<file path="config.mk">
export PLATFORM = asap7
export DESIGN_NAME = alu_muldiv_seq
export DESIGN_NICKNAME = d
export VERILOG_FILES = /design/src/rtl/alu_muldiv_seq.sv
export SDC_FILE = /design/constraint.sdc
export NUM_CORES = 1
export LEC_CHECK = 0
export BUFFER_PORTS_ARGS = -buffer_cell BUFx4_ASAP7_75t_R
export CORE_MARGIN = 2
export CORE_UTILIZATION = 55
export CORNER = BC
export CTS_CLUSTER_SIZE = 10
export DETAILED_ROUTE_END_ITERATION = 8
export PLACE_DENSITY = 0.8
export RECOVER_POWER = 100
export SLEW_MARGIN = 5
export SYNTH_ARGS = -nofsm -noshare
export SYNTH_HDL_FRONTEND = slang
export SYNTH_SLANG_ARGS = --single-unit
</file>
<file path="constraint.sdc">
# times in ps, capacitances in fF
create_clock -name clk -period 310 [get_ports clk]
set_input_delay 77.5 -clock clk [delete_from_list [all_inputs] [get_ports clk]]
set_output_delay 77.5 -clock clk [all_outputs]
set_load 1 [all_outputs]
</file>
<file path="src/rtl/alu_muldiv_seq.sv">
`default_nettype none
// ----------------------------------------------------------------------------
// alu_muldiv_seq: 32-bit unsigned MUL/DIVU/REMU sequenced through the shared ALU
// Revision: 1.0
// ----------------------------------------------------------------------------
module alu_muldiv_seq #(
  parameter int DATA_W = 32
) (
  input  logic              clk,
  input  logic              rst_n,
  input  logic              req_valid,
  output logic              req_ready,
  input  logic [1:0]        req_op,
  input  logic [DATA_W-1:0] req_a,
  input  logic [DATA_W-1:0] req_b,
  output logic              resp_valid,
  input  logic              resp_ready,
  output logic [DATA_W-1:0] resp_data,
  output logic              resp_err,
  output logic              alu_req,
  input  logic              alu_gnt,
  output logic [DATA_W-1:0] alu_op1,
  output logic [DATA_W-1:0] alu_op2,
  output logic [2:0]        alu_ctrl,
  output logic              alu_src,
  input  logic [DATA_W-1:0] alu_result
);

  localparam logic [2:0] S_IDLE = 3'd0;
  localparam logic [2:0] S_MUL  = 3'd1;
  localparam logic [2:0] S_DCMP = 3'd2;
  localparam logic [2:0] S_DSUB = 3'd3;
  localparam logic [2:0] S_DONE = 3'd4;

  localparam logic [1:0] OP_MUL  = 2'b00;
  localparam logic [1:0] OP_DIVU = 2'b01;
  localparam logic [1:0] OP_ILL  = 2'b11;

  localparam logic [2:0] CTRL_ADD = 3'b000;
  localparam logic [2:0] CTRL_SUB = 3'b001;
  localparam logic [2:0] CTRL_SLT = 3'b101;

  localparam logic [4:0] LAST_ITER = 5'd31;

  logic [2:0]        state;
  logic [2:0]        state_nxt;
  logic [1:0]        op;
  // acc doubles as the remainder, opa as multiplicand/quotient, opb as multiplier/divisor
  logic [DATA_W-1:0] acc;
  logic [DATA_W-1:0] opa;
  logic [DATA_W-1:0] opb;
  logic [4:0]        cnt;
  logic              lt;
  logic [DATA_W-1:0] rem_sh;
  logic              accept;
  logic              div_by_zero;

  assign rem_sh      = {acc[DATA_W-2:0], opa[DATA_W-1]};
  assign accept      = (state == S_IDLE) && req_valid;
  assign div_by_zero = (req_op != OP_MUL) && (req_op != OP_ILL) && (req_b == '0);
  assign alu_src     = 1'b0;

  always_ff @(posedge clk or negedge rst_n) begin
    if (!rst_n) begin
      state <= S_IDLE;
    end else begin
      state <= state_nxt;
    end
  end

  always_comb begin
    state_nxt = state;
    case (state)
      S_IDLE: begin
        if (req_valid) begin
          if (req_op == OP_ILL || div_by_zero) state_nxt = S_DONE;
          else if (req_op == OP_MUL)           state_nxt = S_MUL;
          else                                 state_nxt = S_DCMP;
        end
      end
      S_MUL:  if (alu_gnt && cnt == LAST_ITER) state_nxt = S_DONE;
      S_DCMP: if (alu_gnt) state_nxt = S_DSUB;
      S_DSUB: if (alu_gnt) state_nxt = (cnt == LAST_ITER) ? S_DONE : S_DCMP;
      S_DONE: if (resp_ready) state_nxt = S_IDLE;
      default: state_nxt = S_IDLE;
    endcase
  end

  always_comb begin
    req_ready  = (state == S_IDLE);
    resp_valid = (state == S_DONE);
    alu_req    = 1'b0;
    alu_op1    = '0;
    alu_op2    = '0;
    alu_ctrl   = CTRL_ADD;
    case (state)
      S_MUL: begin
        alu_req  = 1'b1;
        alu_op1  = acc;
        alu_op2  = opb[0] ? opa : '0;
        alu_ctrl = CTRL_ADD;
      end
      S_DCMP: begin
        alu_req  = 1'b1;
        alu_op1  = rem_sh;
        alu_op2  = opb;
        alu_ctrl = CTRL_SLT;
      end
      S_DSUB: begin
        alu_req  = 1'b1;
        alu_op1  = acc;
        alu_op2  = opb;
        alu_ctrl = CTRL_SUB;
      end
      default: ;
    endcase
  end

  always_ff @(posedge clk or negedge rst_n) begin
    if (!rst_n) begin
      op        <= '0;
      acc       <= '0;
      opa       <= '0;
      opb       <= '0;
      cnt       <= '0;
      lt        <= 1'b0;
      resp_data <= '0;
      resp_err  <= 1'b0;
    end else begin
      case (state)
        S_IDLE: begin
          if (accept) begin
            op       <= req_op;
            opa      <= req_a;
            opb      <= req_b;
            acc      <= '0;
            cnt      <= '0;
            lt       <= 1'b0;
            resp_err <= (req_op == OP_ILL);
            if (req_op == OP_ILL)  resp_data <= '0;
            else if (div_by_zero)  resp_data <= (req_op == OP_DIVU) ? '1 : req_a;
          end
        end
        S_MUL: begin
          if (alu_gnt) begin
            acc <= alu_result;
            opa <= {opa[DATA_W-2:0], 1'b0};
            opb <= {1'b0, opb[DATA_W-1:1]};
            cnt <= cnt + 5'd1;
            if (cnt == LAST_ITER) resp_data <= alu_result;
          end
        end
        S_DCMP: begin
          if (alu_gnt) begin
            acc <= rem_sh;
            opa <= {opa[DATA_W-2:0], 1'b0};
            // A carried-out bit means rem_sh exceeds any 32-bit divisor: force the subtract
            lt  <= acc[DATA_W-1] ? 1'b0 : alu_result[0];
          end
        end
        S_DSUB: begin
          if (alu_gnt) begin
            if (!lt) begin
              acc    <= alu_result;
              opa[0] <= 1'b1;
            end
            cnt <= cnt + 5'd1;
            if (cnt == LAST_ITER) begin
              if (op == OP_DIVU) resp_data <= {opa[DATA_W-1:1], opa[0] | ~lt};
              else               resp_data <= lt ? acc : alu_result;
            end
          end
        end
        default: ;
      endcase
    end
  end

endmodule
`default_nettype wire

</file>
# Word level (Yosys, flattened, before mapping)
# Cells that the tools add are included.
# totals
register_bits	140
input_bits	103
out_inout_bits	104
word_cells	110
# classes
addsub	1
eq_ne	22
n_mux	46
bitwise_logic	2
n_reduce_logical	29
# op_table
cell	count
$mux W32	19
$pmux W32 S2	3
$pmux W32 S4	1
$pmux W32 S3	1
$pmux W31 S2	1
$logic_not A32 Y1	1
$mux W3	7
$ne A2 B2 Y1 const B	9
$pmux W3 S5	1
$reduce_and A5 Y1	3
$reduce_and A3 Y1	4
$mux W5	2
$pmux W5 S2	1
$reduce_bool A2 Y1	5
$ne A2 B1 Y1 const B	4
$reduce_and A7 Y1	1
$eq A3 B2 Y1 const B	2
$mux W1	6
$pmux W3 S2	1
$reduce_bool A3 Y1	2
$reduce_or A2 Y1	3
$add A5 B1 Y5 const B	1
$eq A5 B5 Y1 const B	1
$eq A2 B1 Y1 const B	2
16 further kinds	19

# Longest topological paths before layout
# Gate-level depths: netlist (run 1).
# depth
depth_word	7
depth_mapped	10
mapped_depth_nobuf	8

# Least setup slack after synthesis (run 1)
# Ideal clock, no wire load.
# synth_path
path_kind	reg2out
from	reg state[1]
to	out alu_op2[10]
t_arrival_ps	189.6
required_ps	232.5
slack_ps	42.9
path_stages_with_launch	8
n_path_buf	3
cell_sequence	DFFASRHQNx1 > BUFx3 > INVx2 > OR3x1 > BUFx2 > OR2x2 > BUFx2 > OAI22x1
# synth_between
elab_chain_cells	3
word_cells_on_any_way	5
classes_between	3 x eq/ne; 1 x mux; 1 x reduce/logical
# synth_lines
element	line_no	rtl
start: declaration	45	logic [2:0] state;
start signal: assignment	67	state <= state_nxt;
$eq A3 B2 Y1	96	case (state)
$reduce_or A2 Y1 (no line)	n/a	
$pmux W32 S2 *	96	
end: declaration	23	output logic [DATA_W-1:0] alu_op2,
# Mark *: on every way between the ends. The rest lies on a longest branch, timed or not.

# Final worst setup path (run 1)
# layout_path
from	reg state[2]
to	out alu_op2[18]
# Same word-level chain as after synthesis.

==> Implementation_results.wiki, run 1 <==
{| class="wikitable"
! Metric !! Value
|-
| Leakage power summed over all cells || roughly 90 nW
|-
| Power density cells || between 30000 and 40000 nW/um^2
|-
| Comb pwr share || 0.576
|-
| Number of instances in the placed design || approximately 1400
|-
| H-Tree Level Count || 4
|-
| Number of port buffers || ~200
|-
| Critical hold path startpoint || req_op[1]
|-
| X dimension of the die || 19.71 um
|-
| Achievable clock frequency || roughly 3200 MHz
|-
| CP max FO || 8
|-
| Vias || about 12000
|-
| Ant. Diodes || 0
|-
| Area Overhead vs Synth || 24.43%
|-
| Post-synthesis sequential area ratio || 0.3911
|-
| Endpoints failing setup || 0
|-
| Post-detailed-routing wire length || roughly 3900 um
|-
| First-pass GRT wire length || between 5000 and 6000 um
|-
| Post-layout min period || slightly above 300 ps
|-
| Net count, final || between 1000 and 1500
|-
| Net switching power || 2.215 mW
|-
| Worst ir drop on vdd || between 10 and 15 mV
|-
| Sequential cell area || approximately 53 sq um
|-
| Post-synthesis cell area || 135.7 sq um
|-
| Critical path data required time || 233 ps
|-
| Non-filler instance count after layout || about 1400
|-
| Part of the power in registers || 0.290
|-
| Multi-input gate area || between 70 and 80 sq um
|-
| Clock network latency to the later pin of the worst-skew pair || 64 ps
|-
| CTS tree || built
|-
| Floorplan die area || roughly 400 sq um
|-
| Post-detailed-route DRC marker count || 0
|-
| Setup crit start kind || register
|-
| Gp weighted congestion || about 0.58
|-
| Slew of the pin with the lowest slew margin || about 250 ps
|-
| Number of routed nets with antenna violations || 0
|-
| Total grt overflow || 0
|-
| R2R cell count || 10
|-
| Clk sinks || 140
|-
| Number of hold violations in the final report || 0
|-
| Post-synthesis sequential element count || 140
|-
| Worst Setup Path Type || reg -> out
|-
| Effective utilization at floorplan || 0.5650
|-
| Part of the total power dissipated in the clock network || 0.134
|-
| Final setup TNS || 0 ps
|-
| Overall Power || 5.347 mW
|-
| Start point of the critical path || state[2]$_DFFE_PN0P_
|-
| Floorplan Core Area || 240.2 sq um
|-
| Number of max-slew violations in the final report || 0
|-
| Type of destination of the critical path || primary output
|-
| Final Cycle Share || 0.9932
|-
| Post-detailed-route wirelength per cell || approximately 2.8 um
|-
| Number of global-route vias before repair || about 10000
|-
| Depth of the worst hold-timing path || 2
|-
| Warning count from the yosys run || 1
|-
| RSZ-0062 raised after global routing || true
|-
| Type of the worst min-delay path || in -> reg
|-
| Setup clock skew after layout || between 5 and 6 ps
|-
| Root buf cell || BUFx4_ASAP7_75t_R
|-
| Hold Buf Count CTS || 0
|-
| Slew Limit Headroom || 0.2337
|-
| Critical Path Max Stage Delay || approximately 46 ps
|-
| Share of cells above drive strength 1 || 0.3687
|-
| Total Routing Usage GR || 0.1166
|-
| Number of buffers on the longest clock path || 2
|-
| Switching part of the total || 0.4142
|-
| Filler Cells Inserted || 1314
|-
| Floorplan die height || between 15 and 20 um
|-
| Clock Pin Slew Worst Setup and Hold Paths || 12 ps
|-
| CP Cell Sequence || BUFx3 > INVx2 > OR3x2 > OR2x6 > BUFx12f > OAI22x1 > BUFx4f
|-
| Number of maximum-capacitance violations || 0
|-
| DRC marker count from the first detailed-route iteration || between 500 and 600
|-
| Internal power || 3.132 mW
|-
| Half-perimeter wire length after placement || 2758 um
|-
| Distinct cell type count of the synthesized netlist || 35
|-
| Per-instance average area after synthesis || between 0.1 and 0.15 sq um
|-
| CP max-delay cell || DFFASRHQNx1_ASAP7_75t_R
|-
| Reg-to-reg startpoint || state[2]$_DFFE_PN0P_
|-
| Top-Level Pins || roughly 210
|-
| Via-to-Cell Ratio || approximately 8.3
|-
| Post-Syn Instances || between 900 and 1000
|-
| Worst path arrival time || roughly 230 ps
|-
| Total number of placement rows || 57
|-
| Num CTS Buffers || 17
|-
| Outcome || finished clean
|-
| Pin count of the biggest net entering global routing || 66
|-
| Length of the first detailed-routing pass in iterations || 4
|}
-- kinds of logic after synthesis --
group	Yosys count	synth area share
xor+xnor	1	0.001182
buf+inv	175	0.08412
other cells	2	0.0006446
flops	140	0.3911
simple gates	198	0.1315
compound gates	448	0.3915
-- repair_timing --
| item | 4_1_cts | 5_1_grt |
|---|---|---|
| gates cloned | 3 | 1 |
| setup buffers | 8 | 2 |
| resized for setup | 12 | 45 |
| pin swaps | 0 | 34 |
| endpoints found under the setup margin | 65 | 65 |
-- worst max-delay path, delay by kind of cell (launching register included) --
| family | cells | cell delay, ps |
|---|---|---|
| flops | 1 | 46 |
| simple gates | 2 | 48 |
| buf+inv | 4 | 55 |
| compound gates | 1 | 13 |
-- per-stage QoR --
step	setup WS (ps)	hold slack (ps)	cell area, sq um	util
final	2.113	39.59	168.9	0.7031
after global routing	-4.541	36.67	168.9	0.7031
after CTS	0.08638	33.27	167.7	0.6981
after detailed placement	18.49	43.29	161.0	0.6702
after global placement	20.40	42.79	161.0	0.6702
after floorplan	42.93	41.59	141.8	-
-- power groups by stage --
stage	sequential (mW)	combinational, mW	clock, mW
2_1_floorplan	1.48	2.30	0
3_3_place_gp	1.56	2.91	0
3_5_place_dp	1.57	2.94	0
4_1_cts	1.55	3.01	0.716
5_1_grt	1.57	3.20	0.739
6_report	1.55	3.08	0.716
-- final timing paths --
path / endpoint / slack (ps)
max: alu_op2[18] / 2
min: op[1]$_DFFE_PN0P_ / 40
max reg2reg: resp_data[0]$_DFFE_PN0P_ / 24
min reg2reg: opb[26]$_DFFE_PN0P_ / 44
max in group asynchronous: resp_data[5]$_DFFE_PN0P_ / 128
min in group asynchronous: opa[16]$_DFFE_PN0P_ / 46
-- cell usage after synthesis, drive strengths merged --
master	number	area [sq um]
AO221	34	4.957
OA211	94	10.96
NOR2	6	0.5249
NAND3	1	0.1604
NAND2	143	12.63
OR4	9	0.9185
DFFASRHQN	140	53.07
AO32	64	7.465
AOI211	1	0.1750
TIEHI	1	0.04374
BUF	97	7.961
OR2	3	0.3499
AO21	20	1.764
OA21	73	7.450
XNOR2	1	0.1604
OAI22	31	4.520
AND2	16	1.458
AND3	10	0.8748
OR3	8	0.6998
AO222	1	0.1750
OR5	2	0.2333
OAI21	3	0.3499
AO22	32	4.199
INV	78	3.455
AOI21	94	10.96
AOI22	1	0.1458
TIELO	1	0.04374
-- flip-flops by register name (all words and copies together), names as in the netlist, 2 cells and up --
signal,flops
resp_data,32
cnt,5
opb,32
acc,32
state,3
op,2
opa,32
-- cells in the final DEF (no fill, tap or decap), types with 10 or more instances in the layout --
cell,count
BUFx4_ASAP7_75t_R,175
OA21x2_ASAP7_75t_R,73
OAI22x1_ASAP7_75t_R,31
AND3x1_ASAP7_75t_R,10
AO22x1_ASAP7_75t_R,32
BUFx3_ASAP7_75t_R,22
AO221x1_ASAP7_75t_R,34
DFFASRHQNx1_ASAP7_75t_R,140
AOI21x1_ASAP7_75t_R,94
TIEHIx1_ASAP7_75t_R,140
AO32x1_ASAP7_75t_R,64
INVx1_ASAP7_75t_R,74
OA211x2_ASAP7_75t_R,94
AND2x2_ASAP7_75t_R,14
BUFx10_ASAP7_75t_R,17
BUFx4f_ASAP7_75t_R,31
NAND2x1_ASAP7_75t_R,140
AO21x1_ASAP7_75t_R,19
-- per-layer routing --
layer	global-route usage	wire, um	part of all wire
M2	0.2565	1232	0.32
M3	0.2336	1905	0.49
M4	0.04287	530	0.14
M5	0.03756	208	0.054
M6	0	0	0
M7	0	0	0
-- final cells by class --
class | count | area share
Clock buffer | 23 | 0.02720
Clock inverter | 8 | 0.003885
Inverter | 78 | 0.02055
Multi-Input combinational cell | 647 | 0.4227
Sequential cell | 140 | 0.3143
Tap cell | 114 | 0.01969
Tie cell | 142 | 0.03678
Timing Repair Buffer | 245 | 0.1549
Note: power is estimated with default switching activity, not from simulation.
==> run 2: changes to the inputs <==
--- a/config.mk
+++ b/config.mk
@@ -11,7 +11,7 @@
 export CORNER = BC
 export CTS_CLUSTER_SIZE = 10
 export DETAILED_ROUTE_END_ITERATION = 8
-export PLACE_DENSITY = 0.8
+export PLACE_DENSITY = 0.87
 export RECOVER_POWER = 100
 export SLEW_MARGIN = 5
 export SYNTH_ARGS = -nofsm -noshare
==> run 2 against run 1 <==
  * The run now ends with setup timing unresolved
  * Sequential power barely moved
  * Routed wire length grew 0.21%
  * Critical path depth fell by 4
  * Register-to-register slack lost 9 ps
  * Worst hold slack worse by 2.6 ps
  * Combinational power hardly changed
  * Critical path type unchanged
  * Largest power group unchanged
==> Implementation_results.wiki, run 2 (same netlist as run 1, synthesis figures left out) <==
{| class="wikitable"
! Metric !! Value
|-
| Pin count of the biggest net entering global routing || 67
|-
| Total grt overflow || 0
|-
| Type of destination of the critical path || primary output
|-
| Num CTS Buffers || 17
|-
| Post-detailed-route wirelength per cell || around 2.8 um
|-
| H-Tree Level Count || 4
|-
| Worst reg2reg endpoint || resp_data[31]$_DFFE_PN0P_
|-
| Post-layout util || 0.7012
|-
| Outcome || finished with violations
|-
| Net switching power || between 2 and 2.5 mW
|-
| Area Overhead vs Synth || 24.10%
|-
| DRC marker count from the first detailed-route iteration || about 490
|-
| Number of instances in the placed design || 1356
|-
| Setup WS pre-CTS || ~10 ps
|-
| Total number of placement rows || between 50 and 60
|-
| Comb pwr share || 0.581
|-
| Root buf cell || BUFx4_ASAP7_75t_R
|-
| Failing checks || setup timing
|-
| CTS tree || built
|-
| Non-filler instance count after layout || 1401
|-
| Start point of the critical path || state[0]$_DFFE_PN0P_
|-
| Number of hold violations in the final report || 0
|-
| Ant. Diodes || 0
|-
| Internal power || approximately 3.1 mW
|-
| First-pass GRT wire length || 5801 um
|-
| Final Cycle Share || 1.009
|-
| Post-detailed-route DRC marker count || 0
|-
| Hold Buf Count CTS || 0
|-
| Critical Path Max Stage Delay || around 52 ps
|-
| R2R cell count || 11
|-
| Type of the worst min-delay path || in -> reg
|-
| Number of buffers on the longest clock path || 2
|-
| Setup clock skew after layout || around 4.6 ps
|-
| Most common cell after layout, fill and taps aside || BUFx4_ASAP7_75t_R
|-
| CP max FO || between 60 and 70
|-
| Worst Setup Path Type || reg -> out
|-
| Power density cells || between 30000 and 40000 nW/um^2
|-
| Net count, final || roughly 1400
|-
| Half-perimeter wire length after placement || 2794 um
|-
| CP Cell Sequence || BUFx4 > AO32x1 > BUFx4
|-
| Number of global-route vias before repair || around 10000
|-
| Number of routed nets with antenna violations || 0
|-
| Floorplan die height || 19.71 um
|-
| Achievable clock frequency || between 3000 and 4000 MHz
|-
| Length of the first detailed-routing pass in iterations || 4
|-
| X dimension of the die || roughly 20 um
|-
| Clk sinks || 140
|-
| Endpoints failing setup || 4
|-
| Leakage power summed over all cells || between 80 and 90 nW
|-
| Floorplan Core Area || around 240 sq um
|-
| Number of maximum-capacitance violations || 0
|-
| Worst Setup EP || alu_op1[10]
|-
| Gp weighted congestion || a little under 0.6
|-
| Library cell appearing most often on the critical path || BUFx4_ASAP7_75t_R
|-
| Part of the total power dissipated in the clock network || 0.126
|-
| Floorplan die area || approximately 400 sq um
|-
| Leading cell types in the layout, fill and taps excluded || BUFx4_ASAP7_75t_R (179), NAND2x1_ASAP7_75t_R (141), DFFASRHQNx1_ASAP7_75t_R (140), TIEHIx1_ASAP7_75t_R (140)
|-
| Slew Limit Headroom || 0.5078
|-
| Worst ir drop on vdd || roughly 12 mV
|-
| Critical path data required time || 233 ps
|-
| RSZ-0062 raised after global routing || true
|-
| Clock Pin Slew Worst Setup and Hold Paths || between 10 and 15 ps
|-
| Vias || between 10000 and 15000
|-
| Reg-to-reg startpoint || state[2]$_DFFE_PN0P_
|-
| Setup crit start kind || register
|-
| Post-layout min period || around 310 ps
|-
| Total Routing Usage GR || 0.1159
|-
| Switching part of the total || 0.4182
|-
| Top-Level Pins || slightly above 200
|-
| Part of the power in registers || 0.293
|-
| Effective utilization at floorplan || 0.5650
|-
| Number of port buffers || 204
|-
| Worst path arrival time || about 240 ps
|-
| CP max-delay cell || DFFASRHQNx1_ASAP7_75t_R
|-
| Clock network latency to the later pin of the worst-skew pair || ~63 ps
|-
| Number of max-slew violations in the final report || 0
|-
| Slew of the pin with the lowest slew margin || approximately 160 ps
|-
| Post-detailed-routing wire length || around 3900 um
|-
| Slack of the critical path || -2.798 ps
|-
| Reg-to-reg setup timing slack || about 15 ps
|-
| Via-to-Cell Ratio || ~8.4
|-
| Share of cells above drive strength 1 || 0.3699
|}
run 2: changes by cell type in the layout (fill, tap and decap cells not counted), moves of 2 or more:
| cell | before | now |
|---|---|---|
| BUFx4f_ASAP7_75t_R | 31 | 27 |
| BUFx12_ASAP7_75t_R | 3 | 1 |
| BUFx3_ASAP7_75t_R | 22 | 27 |
| BUFx4_ASAP7_75t_R | 175 | 179 |
| INVx3_ASAP7_75t_R | 5 | 8 |
run 2: final cells by class:
class	instances	area [sq um]
inverter	78	3.470
clock buffer	21	4.024
timing repair buffer	248	26.13
clock inverter	10	0.7727
tap	114	3.324
multi-input combinational	648	71.41
tie	142	6.211
sequential	140	53.07
fill	1190	71.76
run 2: repair_timing:
| item | CTS | global route |
|---|---|---|
| pin swaps | 1 | 26 |
| setup endpoints to repair | 59 | 57 |
| setup buffers | 5 | 5 |
| resized for setup | 9 | 36 |
| gates cloned | 0 | 4 |
| hold endpoints to repair | 0 | 0 |
run 2: layer usage:
layer | part of all wire | vias up | track usage | wire length (um)
M7 | 0 | - | 0.0004371 | 0
M6 | 0 | 0 | 0.0001561 | 0
M5 | 0.048 | 0 | 0.03736 | 185
M4 | 0.16 | 163 | 0.03937 | 603
M3 | 0.50 | 1206 | 0.2359 | 1946
M2 | 0.30 | 6277 | 0.2534 | 1148
M1 | - | 4055 | - | -
run 2: critical path, delay by kind of cell (launching register included):
kind            cells  cell delay, ps
flops               1              52
buf+inv             2              62
compound gates      1              36
run 2: worst min-delay path by stage:
stage                       startpoint  cells past startpoint  slack (ps)                   endpoint
finish                       req_op[1]                      2          37          op[1]$_DFFE_PN0P_
floorplan           opb[0]$_DFFE_PN0P_                      1          42         opb[0]$_DFFE_PN0P_
CTS                              rst_n                      1          30  resp_data[18]$_DFFE_PN0P_
global placement    opb[0]$_DFFE_PN0P_                      1          43         opb[0]$_DFFE_PN0P_
global route                 req_op[1]                      2          36          op[1]$_DFFE_PN0P_
detailed placement  opb[8]$_DFFE_PN0P_                      1          43         opb[8]$_DFFE_PN0P_
run 2: power groups by stage:
stage | combinational, mW | clock [mW] | sequential [mW]
2_1_floorplan | 2.30 | 0 | 1.48
4_1_cts | 2.99 | 0.661 | 1.54
3_5_place_dp | 2.95 | 0 | 1.56
3_3_place_gp | 2.91 | 0 | 1.55
5_1_grt | 3.19 | 0.685 | 1.57
6_report | 3.07 | 0.664 | 1.55
run 2: stage by stage:
step           hold slack [ps]  TNS [ps]  cell area, sq um  power [mW]
5_1_grt                  36.23    -68.77             168.4       5.446
4_1_cts                  29.91    -11.60             167.0       5.198
3_5_place_dp             43.30         0             161.3       4.507
3_3_place_gp             42.75         0             161.3       4.469
6_report                 37.00    -6.040             168.4       5.281
2_1_floorplan            41.59         0             141.8       3.783
